`src/rtl/rf_read_sequencer.sv`:
```
// rtl/rf_read_sequencer.sv - sequences two ID operand reads onto a single-port register RAM
module rf_read_sequencer #(
   parameter int DATA_WIDTH     = 32,
   parameter int REG_ADDR_WIDTH = 5
) (
   input  logic                      clk,
   input  logic                      rst,
   input  logic                      id_valid,
   input  logic                      id_read_en_1,
   input  logic                      id_read_en_2,
   input  logic [REG_ADDR_WIDTH-1:0] id_addr_1,
   input  logic [REG_ADDR_WIDTH-1:0] id_addr_2,
   output logic [DATA_WIDTH-1:0]     id_data_1,
   output logic [DATA_WIDTH-1:0]     id_data_2,
   output logic                      id_data_valid,
   output logic                      stall_req,
   output logic                      ram_read_en,
   output logic [REG_ADDR_WIDTH-1:0] ram_addr,
   input  logic [DATA_WIDTH-1:0]     ram_data,
   input  logic                      wb_write_en,
   input  logic [REG_ADDR_WIDTH-1:0] wb_write_addr,
   input  logic [DATA_WIDTH-1:0]     wb_write_data
);

   typedef enum logic [1:0] {IDLE, RD1, RD2, DONE} state_t;

   state_t                    state_q;
   state_t                    state_d;

   logic                      need_1;
   logic                      need_2;
   logic                      dup;
   logic                      wb_hit_1;
   logic                      wb_hit_2;
   logic                      cap_1;
   logic                      cap_2;
   logic                      busy;
   logic                      rd_en_c;
   logic [REG_ADDR_WIDTH-1:0] rd_addr_c;

   logic [DATA_WIDTH-1:0]     data_1_q;
   logic [DATA_WIDTH-1:0]     data_2_q;
   // Set once a writeback newer than the RAM read has been folded into the data register.
   logic                      byp_1_q;
   logic                      byp_2_q;

   // Register 0 and disabled ports never touch the RAM; both read as 0.
   assign need_1 = id_read_en_1 && (id_addr_1 != '0);
   assign need_2 = id_read_en_2 && (id_addr_2 != '0);
   assign dup    = need_1 && need_2 && (id_addr_1 == id_addr_2);

   // need_k already excludes address 0, so writes to r0 never bypass.
   assign wb_hit_1 = need_1 && wb_write_en && (wb_write_addr == id_addr_1);
   assign wb_hit_2 = need_2 && wb_write_en && (wb_write_addr == id_addr_2);

   // RAM data for a port arrives in the state after its issue cycle.
   assign cap_1 = (state_q == RD1);
   assign cap_2 = ((state_q == RD1) && dup) || (state_q == RD2);
   assign busy  = (state_q == RD1) || (state_q == RD2);

   // State register; reset and flushes both land in IDLE.
   always_ff @(posedge clk) begin
      if (rst) begin
         state_q <= IDLE;
      end else begin
         state_q <= state_d;
      end
   end

   // Next-state and RAM read issue; at most one read per cycle.
   always_comb begin
      state_d   = state_q;
      rd_en_c   = 1'b0;
      rd_addr_c = '0;
      case (state_q)
         IDLE: begin
            if (id_valid) begin
               if (need_1) begin
                  rd_en_c   = 1'b1;
                  rd_addr_c = id_addr_1;
                  state_d   = RD1;
               end else if (need_2) begin
                  rd_en_c   = 1'b1;
                  rd_addr_c = id_addr_2;
                  state_d   = RD2;
               end else begin
                  state_d = DONE;
               end
            end
         end
         RD1: begin
            if (!id_valid) begin
               state_d = IDLE;
            end else if (need_2 && !dup) begin
               rd_en_c   = 1'b1;
               rd_addr_c = id_addr_2;
               state_d   = RD2;
            end else begin
               state_d = DONE;
            end
         end
         RD2: begin
            if (!id_valid) begin
               state_d = IDLE;
            end else begin
               state_d = DONE;
            end
         end
         DONE: begin
            state_d = IDLE;
         end
         default: begin
            state_d = IDLE;
         end
      endcase
   end

   assign ram_read_en = rd_en_c && !rst;
   assign ram_addr    = ram_read_en ? rd_addr_c : '0;

   // Operand holding registers: cleared on accept, then RAM capture or writeback bypass.
   always_ff @(posedge clk) begin
      if (rst) begin
         data_1_q <= '0;
         data_2_q <= '0;
         byp_1_q  <= 1'b0;
         byp_2_q  <= 1'b0;
      end else if (state_q == IDLE) begin
         if (id_valid) begin
            data_1_q <= wb_hit_1 ? wb_write_data : '0;
            data_2_q <= wb_hit_2 ? wb_write_data : '0;
            byp_1_q  <= wb_hit_1;
            byp_2_q  <= wb_hit_2;
         end
      end else if (busy && id_valid) begin
         if (wb_hit_1) begin
            data_1_q <= wb_write_data;
            byp_1_q  <= 1'b1;
         end else if (cap_1 && !byp_1_q) begin
            data_1_q <= ram_data;
         end
         if (wb_hit_2) begin
            data_2_q <= wb_write_data;
            byp_2_q  <= 1'b1;
         end else if (cap_2 && !byp_2_q) begin
            data_2_q <= ram_data;
         end
      end
   end

   assign id_data_valid = !rst && id_valid && (state_q == DONE);
   assign stall_req     = !rst && id_valid && !id_data_valid;

   // A write landing in DONE is forwarded straight through to ID.
   assign id_data_1 = (state_q == IDLE)                ? '0 :
                      ((state_q == DONE) && wb_hit_1)  ? wb_write_data : data_1_q;
   assign id_data_2 = (state_q == IDLE)                ? '0 :
                      ((state_q == DONE) && wb_hit_2)  ? wb_write_data : data_2_q;

endmodule
```
`config.mk`:
```
export PLATFORM = asap7
export DESIGN_NAME = rf_read_sequencer
export DESIGN_NICKNAME = d
export VERILOG_FILES = /design/src/rtl/rf_read_sequencer.sv
export SDC_FILE = /design/constraint.sdc
export NUM_CORES = 1
export LEC_CHECK = 0
export BUFFER_PORTS_ARGS = -buffer_cell BUFx2_ASAP7_75t_R
export CORE_MARGIN = 1
export CORE_UTILIZATION = 50
export CORNER = BC
export CTS_BUF_LIST = BUFx4_ASAP7_75t_R
export CTS_CLUSTER_SIZE = 40
export DETAILED_ROUTE_END_ITERATION = 12
export PLACE_DENSITY = 0.89
export SLEW_MARGIN = 30
export SYNTH_ARGS = -nofsm -noshare
export SYNTH_HDL_FRONTEND = slang
export SYNTH_SLANG_ARGS = --single-unit
```
`constraint.sdc`:
```
# times in ps, capacitances in fF
create_clock -name clk -period 200 [get_ports clk]
set_input_delay 20 -clock clk [delete_from_list [all_inputs] [get_ports clk]]
set_output_delay 20 -clock clk [all_outputs]
set_load 1 [all_outputs]
```
# Word-level counts from Yosys, hierarchy flattened
# Cells that the tools add are included.
# totals
regBits,68
in_bits,85
output_inout_bits,72
word_cells,94
# classes
eq_ne,7
muxes,44
reduce_logical,38
# op_table
operator,count
32-bit two-way mux,16
5-bit two-way mux,6
1-bit logical AND,19
5-bit == test,3
1-bit two-way mux,15
3-bit AND reduction,4
5-bit one-hot mux with 2 select lines,1
5-bit nonzero test,2
2-bit two-way mux,4
2-bit one-hot mux with 4 select lines,1
2-bit nonzero test,3
3-bit nonzero test,2
1-bit logical NOT,5
"2-bit == test, second input constant",2
"2-bit by 1-bit == test with 1-bit output, second input constant",1
2-bit logical NOT,1
1-bit logical OR,2
"2-bit != test, second input constant",1
1-bit one-hot mux with 2 select lines,1

# Depth between registers and ports, before layout
# Gate-level depths: netlist of the first run.
# logic_depth
word_depth,11
mapped_depth,9
mapped_depth_nobuf,6

# Worst setup path after synthesis of the first run
# OpenSTA, ideal clock, no wires.
# synth_timing
path_type,register to register
startpoint,register state_q[0]
endpoint,register data_1_q[16]
setup_ps,13.5
arrival_time_ps,185.7
required_time_ps,186.5
setup_slack_ps,0.8
path_stages_with_launch,9
n_path_buf,3
synth_period_minus_slack_ps,199.2
path_cell_list,DFFHQNx1 BUFx2 OR2x2 NAND2x1 OR3x1 BUFx6f BUFx3 AOI221x1 AOI211x1
# synth_between
elab_chain_cells,5
elab_cells_between_ends,11
classes_between,3 x eq/ne; 1 x mux; 7 x reduce/logical
# synth_lines
element,line_no,source
from (decl),27,state_t state_q;
from (signal assigned),66,state_q <= state_d;
2-bit by 1-bit == test with 1-bit output or 2-bit == test (tied branches),"57, 59",
1-bit logical OR,59,assign busy = (state_q == RD1) || (state_q == RD2);
1-bit logical AND,135,end else if (busy && id_valid) begin
2-bit nonzero test (no line),-,
3-bit AND reduction (no line),-,
to (signal assigned),130,data_1_q <= wb_hit_1 ? wb_write_data : '0;
to (signal assigned),137,data_1_q <= wb_write_data;
to (signal assigned),140,data_1_q <= ram_data;
to (decl),41,logic [DATA_WIDTH-1:0] data_1_q;
# Several ways; a longest one is shown, not always the timed one.
# A chain may end at the register's enable or synchronous reset.

# Worst setup path after layout of the first run
# layout_timing
startpoint,register state_q[0]
endpoint,output port id_data_1[6]
# layout_between
elab_chain_cells,4
elab_cells_between_ends,5
classes_between,1 x eq/ne; 2 x mux; 2 x reduce/logical
# layout_lines
element,line_no,source
2-bit == test,156,((state_q == DONE) && wb_hit_1) ? wb_write_data : data_1_q;
1-bit logical AND,156,
32-bit two-way mux,156,
32-bit two-way mux *,155,assign id_data_1 = (state_q == IDLE) ? '0 :
to (decl),13,"output logic [DATA_WIDTH-1:0] id_data_1,"
# Mark *: on every way between the ends. The rest lies on a longest branch, timed or not.

==> results.tsv, run 1 <==
metric	value	unit
drv_slew	0	
critPathRequiredTime	180	ps
r2r-end	data_1_q[0]$_SDFFE_PP0P_	
io_pins	157	
whs_path_depth	4	
synth_area_per_cell	0.135	um^2
syn_area	81.8	um^2
fin_setup_tns	-2208	ps
vias_per_cell	7.91	
first_pass_iters	4	
clock_skew	2.64	ps
synth_top_area_share	0.243	
worstSkewPairLatency	47	ps
grtUsageTotal	0.117	
grt_pass1_vias	6675	
synth-seq-area-share	0.243	
wire_per_inst	2.38	um
n_fill_cell	710	
yosysMostFrequentCell	NAND2x1	
clk_path_buf_depth	2	
drive_above_1_share	0.605	
drt_wl_total	2.19	mm
max_freq	4.23	GHz
synth_area_leader_cell	DFFHQNx1	
rsz0062_at_grt	true	
initial_core_util	0.506	
power.density	14100	mW/mm^2
violations	setup timing	
synthCells	607	
fp-row-count	47	
grt_start_max_net_pins	66	
layout_min_cycle_time	236	ps
hpwl	1.46	mm
yosys.cell_types.count	34	
ys_top_cells_by_area	DFFHQNx1, AOI211x1, OA211x2, AOI221x1, NAND2x1	
yosys_warnings	1	
grt_pass1_wl	3.26	mm
hold_class	in2reg	
cts_tree	done	
holdCritStartpoint	ram_data[14]	
cts.clk_slew.worst_paths	17	ps
crit_arrival	217	ps
num_vias	7286	
cts_root_buf	BUFx4	
hold_violations	0	
syn_nets	692	
ant_nets	0	
antenna_cells	0	
cts_buffers	9	
stdcell_area	106	um^2
p_leak	70.1	nW
r2r_cells	9	
final_cells	921	
period_share	1.18	
syn_to_final_growth	29.2	%
worst_pin_slew	243	ps
setup_ws	-36.5	ps
min_to	data_1_q[14]$_SDFFE_PP0P_	
cp-end-kind	output port	
core_area	162	um^2
ys.flop_type	DFFHQNx1	
synthArstFlopShare	0	
startpoint	state_q[0]$_SDFFE_PP0P_	
ys_ff_latch	68	
r2r-start	state_q[0]$_SDFFE_PP0P_	
dp_cells	846	
ir_drop	4410	uV
crit_type	reg2out	
status	finished, violations left	
clock-sinks	68	
postPlaceCellArea	95.5	um^2
drt-initial-drc-count	155	
synthTopCellsByCount	NAND2x1, DFFHQNx1, AOI211x1, OA211x2, BUFx2	
io_buffers	156	
htreeDepth	3	
drv_cap	0	
r2r_slack	-4	ps
dieWidth	14.8	um
die_h	14.8	um
cp-start-kind	flip-flop	
p_total	1.49	mW
layout.nets	907	
critPathMaxFanout	23	
die-area	219	um^2
max-slew-margin-rel	0.241	
grt-ovfl-total	0	
setup-violations-final	91	
gp_congestion	0.589	
drc	0	
[layout make-up]
type / instances / area (um^2) / share of cell area
flip-flops and latches: 68 / 19.8 / 0.188
inverters: 10 / 0.452 / 0.00428
well taps: 94 / 2.74 / 0.0259
clock inverters: 6 / 0.394 / 0.00373
clock buffers: 10 / 1.02 / 0.00966
multi-input cells: 461 / 56.1 / 0.531
repair buffers: 272 / 25.2 / 0.238
[cells by family after synthesis]
group,Yosys count,share of synthesized area
XOR/XNOR,11,0.0216
buffers and inverters,79,0.0869
AND/OR/NAND/NOR,202,0.221
AO/OA/AOI/OAI,247,0.428
flip-flops,68,0.243
[layer usage]
metal | GRT usage | wire length, um | vias up | part of all wire
M7 | 0 | 0 | - | 0
M2 | 0.260 | 711 | 3848 | 0.32
M4 | 0.0380 | 321 | 109 | 0.15
M3 | 0.231 | 1050 | 636 | 0.48
M5 | 0.0400 | 107 | 0 | 0.049
M1 | - | - | 2693 | -
M6 | 0 | 0 | 0 | 0
[where the power goes]
| part | switching [mW] | internal (mW) | total, mW |
|---|---|---|---|
| logic | 0.255 | 0.299 | 0.554 |
| clock network | 0.195 | 0.131 | 0.326 |
| registers | 0.0387 | 0.575 | 0.614 |
[stage by stage]
step	worst slack [ps]	hold WS (ps)	utilization
detailed placement	-28.3	41.6	0.590
finish	-36.5	1.49	0.653
global route	-40.9	0.407	0.653
CTS	-33.9	0.760	0.634
floorplan	0.820	28.6	-
global placement	-26.4	41.5	0.590
[registers in the layout, indices dropped and copies added (netlist names)]
| name | count |
|---|---|
| byp_1_q | 1 |
| byp_2_q | 1 |
| data_1_q | 32 |
| data_2_q | 32 |
| state_q | 2 |
[worst max-delay path, stage by stage, from the launching register on]
cell	delay [ps]
DFFHQNx1	39
OR2x2	22
OR3x2	35
BUFx12f	20
NAND2x1	11
OA211x2	21
BUFx2	14
[timing repair]
action,CTS,global route
resized for setup,55,40
gates cloned,7,7
setup endpoints to repair,70,135
pin swaps,10,12
hold buffers,33,2
hold endpoints to repair,44,2
setup buffers,7,4
[layout by cell type, fill, tap and decap left out, types with 2 or more instances in the layout]
cell,netlist,final
OA21x2,36,36
XOR2x2,3,3
INVx2,0,5
AOI21x1,3,3
NOR2x1,3,3
BUFx4,0,12
OAI21x1,33,33
AND4x1,3,2
AO21x1,4,4
AOI221x1,32,32
AND3x1,36,35
OA211x2,65,65
BUFx6f,3,17
AO32x1,5,5
DFFHQNx1,68,68
OR5x1,2,2
INVx1,10,9
BUFx3,10,73
NAND2x1,72,58
AND2x4,2,2
BUFx4f,3,4
OR2x6,0,2
BUFx2,47,161
BUFx12f,6,14
AND2x2,40,40
OR3x1,4,2
OR2x2,35,34
AOI211x1,65,65
NAND2x2,0,14
XNOR2x2,8,8
AND4x2,1,2
AO221x1,2,2
OR3x2,0,2
[how the worst max path moves through the flow]
stage | to | slack [ps] | depth (start not counted)
detailed placement | id_data_1[0] | -28 | 9
global placement | id_data_1[28] | -26 | 9
global route | id_data_2[21] | -41 | 7
finish | id_data_1[6] | -36 | 6
floorplan | data_1_q[16]$_SDFFE_PP0P_ | 0.8 | 8
CTS | id_data_1[6] | -34 | 6
Power figures use the tool's default switching activity.
==> inputs of run 2 (changes only) <==
Settings changed: PLACE_DENSITY 0.89 to default, PLACE_DENSITY_LB_ADDON from default to 0.25.
==> run 2 against run 1 <==
  * The run still ends with setup timing unresolved
  * Register-to-register slack better by 7 ps
  * Die area did not move
  * Fmax up 0.40%
  * Sequential cell count is the same
  * Final cell count is 1.2% lower
  * Routed wire length decreased by 5.0%
  * Critical path type unchanged
  * Highest routed layer unchanged
  * Clock power increased by 3%
  * First-iteration DRC count down 26%
  * Count of clock-buffer cells in the layout rose by 2
==> results.tsv, run 2 (synthesis gave the netlist of run 1 again) <==
metric	value	unit
period_share	1.18	
cts.clk_slew.worst_paths	18	ps
layout_min_cycle_time	236	ps
worst_pin_slew	117	ps
max_freq	4.25	GHz
gp_congestion	0.560	
layout.nets	896	
rsz0062_at_grt	true	
hpwl	1.52	mm
max-slew-margin-rel	0.636	
fin_setup_tns	-2096	ps
core_area	162	um^2
reg.largest.list	data_1_q x32, data_2_q x32, state_q x2	
critPathMaxFanout	28	
grtUsageTotal	0.114	
cts_buffers	9	
dp_slack	-30.9	ps
worstSkewPairLatency	47	ps
grt-ovfl-total	0	
first_pass_iters	4	
wire_per_inst	2.28	um
critPathRequiredTime	180	ps
status	finished, violations left	
drc	0	
max_stage_delay	39	ps
vias_per_cell	7.63	
crit_arrival	216	ps
cp-end-kind	output port	
p_leak	66.6	nW
power.density	14200	mW/mm^2
dp_cells	849	
clock_skew	2.31	ps
drt_wl_total	2.08	mm
crit_type	reg2out	
fin_worst_hold_slack	0.167	ps
drive_above_1_share	0.592	
io_buffers	156	
cts_root_buf	BUFx4	
path_cells	OR2x2 -> OR3x2 -> BUFx12f -> NAND2x1 -> OA211x2 -> BUFx2	
drt-initial-drc-count	115	
n_fill_cell	829	
initial_core_util	0.506	
mostFrequentLayoutCell	BUFx2	
setup-violations-final	70	
p_total	1.46	mW
dieWidth	14.8	um
cp-start-kind	flip-flop	
hold_class	in2reg	
ir_drop	4020	uV
violations	setup timing	
syn_to_final_growth	25.9	%
ant_nets	0	
grt_pass1_wl	3.19	mm
num_vias	6944	
die_h	14.8	um
clock-sinks	68	
io_pins	157	
setup_ws	-35.6	ps
drv_cap	0	
final_cell_mix	BUFx2, DFFHQNx1, BUFx3, OA211x2, AOI211x1	
die-area	219	um^2
hold_violations	0	
final_cells	910	
cts_tree	done	
clk_path_buf_depth	2	
antenna_cells	0	
grt_pass1_vias	6679	
slowest_stage	DFFHQNx1	
drv_slew	0	
fp-row-count	47	
grt_start_max_net_pins	39	
htreeDepth	3	
run 2: cell count changes in the layout (fill, tap and decap cells not counted), moves of 2 or more:
cell and change:
BUFx6f +2, BUFx2 +4, NAND2x1 +3, NAND2x2 -3
BUFx3 -7, BUFx12f -8
run 2: critical path: cells and delay by family (launching register included):
kind | cells | cell delay [ps]
buffers and inverters | 2 | 32
and+or+nand+nor | 3 | 65
DFF | 1 | 39
AOI/OAI and AO/OA | 1 | 20
run 2: routing by layer:
metal	vias up	routed length [um]	GRT usage
M3	462	1030	0.230
M1	2671	-	-
M6	0	0	0
M5	0	98	0.0388
M7	-	0	0
M4	107	228	0.0317
M2	3704	722	0.253
run 2: final cells by class:
class | count | area, um^2 | area share
Timing Repair Buffer | 261 | 22.7 | 0.221
Sequential cell | 68 | 19.8 | 0.193
Clock buffer | 12 | 1.22 | 0.0119
Inverter | 10 | 0.437 | 0.00425
Tap cell | 94 | 2.74 | 0.0266
Clock inverter | 4 | 0.233 | 0.00227
Multi-Input combinational cell | 461 | 55.8 | 0.542
run 2: worst paths after layout:
| path | from | end | slack (ps) | cells past startpoint |
|---|---|---|---|---|
| hold reg to reg | data_1_q[16]$_SDFFE_PP0P_ | data_1_q[16]$_SDFFE_PP0P_ | 42 | 1 |
| setup reg to reg | state_q[1]$_SDFFE_PP0P_ | data_1_q[8]$_SDFFE_PP0P_ | 3 | 7 |
| setup / recovery | state_q[1]$_SDFFE_PP0P_ | id_data_1[24] | -36 | 6 |
| hold / removal | ram_data[26] | data_1_q[26]$_SDFFE_PP0P_ | 0.2 | 4 |
run 2: repair_timing:
action,4_1_cts,5_1_grt
gates cloned,1,6
pin swaps,9,21
setup buffers,3,2
resized for setup,28,36
endpoints found under the setup margin,70,82
hold endpoints to repair,45,0
hold buffers,33,0
run 2: where the power goes:
| part | leakage [nW] | internal (mW) | switching [mW] | total, mW |
|---|---|---|---|---|
| Combinational | 54.6 | 0.272 | 0.244 | 0.516 |
| Clock | 1.04 | 0.149 | 0.187 | 0.335 |
| Sequential | 11.0 | 0.575 | 0.0380 | 0.613 |
| Total | 66.6 | 0.995 | 0.469 | 1.46 |
run 2: metrics by stage:
| step | instance area, um^2 | utilization |
|---|---|---|
| after global placement | 95.6 | 0.591 |
| after CTS | 100 | 0.621 |
| after global routing | 103 | 0.636 |
| final | 103 | 0.636 |
| after floorplan | 81.8 | - |
| after detailed placement | 95.6 | 0.591 |
==> inputs of run 3 (changes only) <==
Settings changed: CTS_BUF_LIST BUFx4_ASAP7_75t_R to BUFx8_ASAP7_75t_R.
==> run 3 against run 2 <==
  * Clock power increased by 40%
  * Register-to-register slack got worse by 8 ps
  * Global-route usage grew 0.24 points
  * Largest cell class unchanged
  * Critical path type is now in2out
  * Final area is 4.4% higher
  * Critical endpoint is now id_data_1[25]
  * Sequential share of layout area down 0.82 points
  * The run still ends with setup timing unresolved
  * Combinational power is 4.8% higher
  * Largest power group unchanged
  * Final cell count fell by 2.3%
==> results.tsv, run 3 (synthesis gave the netlist of run 1 again) <==
metric	value	unit
wl_m3	1.09	mm
clock-sinks	68	
ant_nets	0	
drt_wl_total	2.17	mm
drt-initial-drc-count	142	
cts_buffers	9	
final_cells	889	
io_buffers	156	
num_vias	6976	
critPathRequiredTime	180	ps
max_stage_delay	27	ps
path_cells	BUFx4f -> XOR2x2 -> AO221x1 -> OR3x1 -> OR3x2 -> BUFx6f -> BUFx6f -> NAND2x2 -> OA211x2 -> BUFx2	
status	finished, violations left	
max_freq	4.33	GHz
grt_pass1_wl	3.23	mm
initial_core_util	0.506	
dp_cells	849	
gp_congestion	0.560	
ctsHoldBuffers	0	
hold_violations	0	
regArea	19.8	um^2
routed-wl-m4	224	um
final_cell_mix	BUFx3, BUFx2, DFFHQNx1, OA211x2, AOI211x1	
die-area	219	um^2
io_pins	157	
dieWidth	14.8	um
hpwl	1.52	mm
reg.largest.list	data_1_q x32, data_2_q x32, state_q x2	
max-slew-margin-rel	0.641	
crit_top_cell	BUFx6f	
grt_pass1_vias	6642	
fp-row-count	47	
power.switching	0.488	mW
crit_arrival	211	ps
rsz0062_at_grt	true	
setup_ws	-31.1	ps
htreeDepth	3	
path_delay_family	buffers and inverters	
antenna_cells	0	
violations	setup timing	
drc	0	
final_core_util	0.665	
ir_drop	4630	uV
p_clk_frac	0.286	
vias_per_cell	7.85	
crit_type	in2out	
die_h	14.8	um
p_leak	74.6	nW
syn_to_final_growth	31.5	%
hold_class	in2reg	
clock_skew	2.21	ps
slowest_stage	OR3x2	
grt_start_max_net_pins	39	
setup-violations-final	91	
drv_cap	0	
p_int	1.15	mW
routedLengthm2	764	um
wire_per_inst	2.44	um
critPathMaxFanout	7	
power_frac_seq	0.383	
mostFrequentLayoutCell	BUFx3	
path_buf_inv	4	
grt-ovfl-total	0	
worst_pin_slew	115	ps
power_switching_share	0.298	
cts_root_buf	BUFx8	
cts_tree	done	
combPwrFrac	0.331	
layout.nets	875	
multi_input_area	58.0	um^2
stdcell_area	107	um^2
fin_setup_tns	-1713	ps
period_share	1.16	
layout_min_cycle_time	231	ps
cts.clk_slew.worst_paths	12	ps
first_pass_iters	4	
drv_slew	0	
power.density	15200	mW/mm^2
drive_above_1_share	0.624	
clk_path_buf_depth	2	
n_fill_cell	806	
fin_worst_hold_slack	2.25	ps
cp-end-kind	output port	
core_area	162	um^2
cp-start-kind	primary input	
worstSkewPairLatency	41	ps
postPlaceCellArea	95.6	um^2
grtUsageTotal	0.116	
## run 3: changes by cell type in the layout (fill, tap and decap cells not counted), moves of 5 or more
| cell | change |
|---|---|
| BUFx2 | -78 |
| NAND2x2 | +35 |
| BUFx8 | +12 |
| BUFx12f | +9 |
| NAND2x1 | -35 |
| BUFx3 | +38 |
| BUFx4 | -12 |
| BUFx6f | +5 |
## run 3: worst paths after layout
check / startpoint / endpoint / slack (ps) / cells after the start
setup / recovery: wb_write_addr[2] / id_data_1[25] / -31 / 10
hold / removal: wb_write_data[26] / data_2_q[26]$_SDFFE_PP0P_ / 2 / 3
setup reg to reg: state_q[0]$_SDFFE_PP0P_ / data_1_q[31]$_SDFFE_PP0P_ / -5 / 8
hold reg to reg: data_1_q[3]$_SDFFE_PP0P_ / data_1_q[3]$_SDFFE_PP0P_ / 42 / 1
## run 3: worst register-to-register path: stages (launching register included)
cell,delay (ps)
DFFHQNx1,38
OR2x2,20
BUFx3,15
BUFx4f,15
NAND2x2,9
OR3x2,33
AND2x4,26
BUFx6f,22
AOI211x1,14
## run 3: what timing repair did
action	in CTS	in global routing
gates resized for setup	115	77
cloned	7	9
setup buffers	5	4
endpoints found under the setup margin	70	127
pin swaps	31	34
## run 3: metrics by stage
| step | total power, mW | worst slack [ps] |
|---|---|---|
| 5_1_grt | 1.67 | -35.7 |
| 2_1_floorplan | 0.986 | 0.820 |
| 3_3_place_gp | 1.11 | -28.5 |
| 6_report | 1.63 | -31.1 |
| 3_5_place_dp | 1.12 | -30.9 |
| 4_1_cts | 1.60 | -26.2 |
## run 3: cell type report
class / instances / share of cell area
clock buffers: 12 / 0.0195
clock inverters: 4 / 0.00176
inverters: 10 / 0.00407
multi-input cells: 461 / 0.539
flip-flops and latches: 68 / 0.184
well taps: 94 / 0.0255
repair buffers: 240 / 0.225
## run 3: power groups by stage
stage	sequential [mW]	combinational, mW	clock [mW]
after floorplan	0.623	0.362	0
after global placement	0.627	0.485	0
after detailed placement	0.628	0.492	0
after CTS	0.616	0.514	0.468
after global routing	0.627	0.564	0.483
final	0.625	0.541	0.468
## run 3: per-layer routing
metal | GRT usage | vias up
M7 | 0 | -
M6 | 0 | 0
M5 | 0.0365 | 2
M4 | 0.0330 | 97
M3 | 0.240 | 477
M2 | 0.255 | 3771
M1 | - | 2629
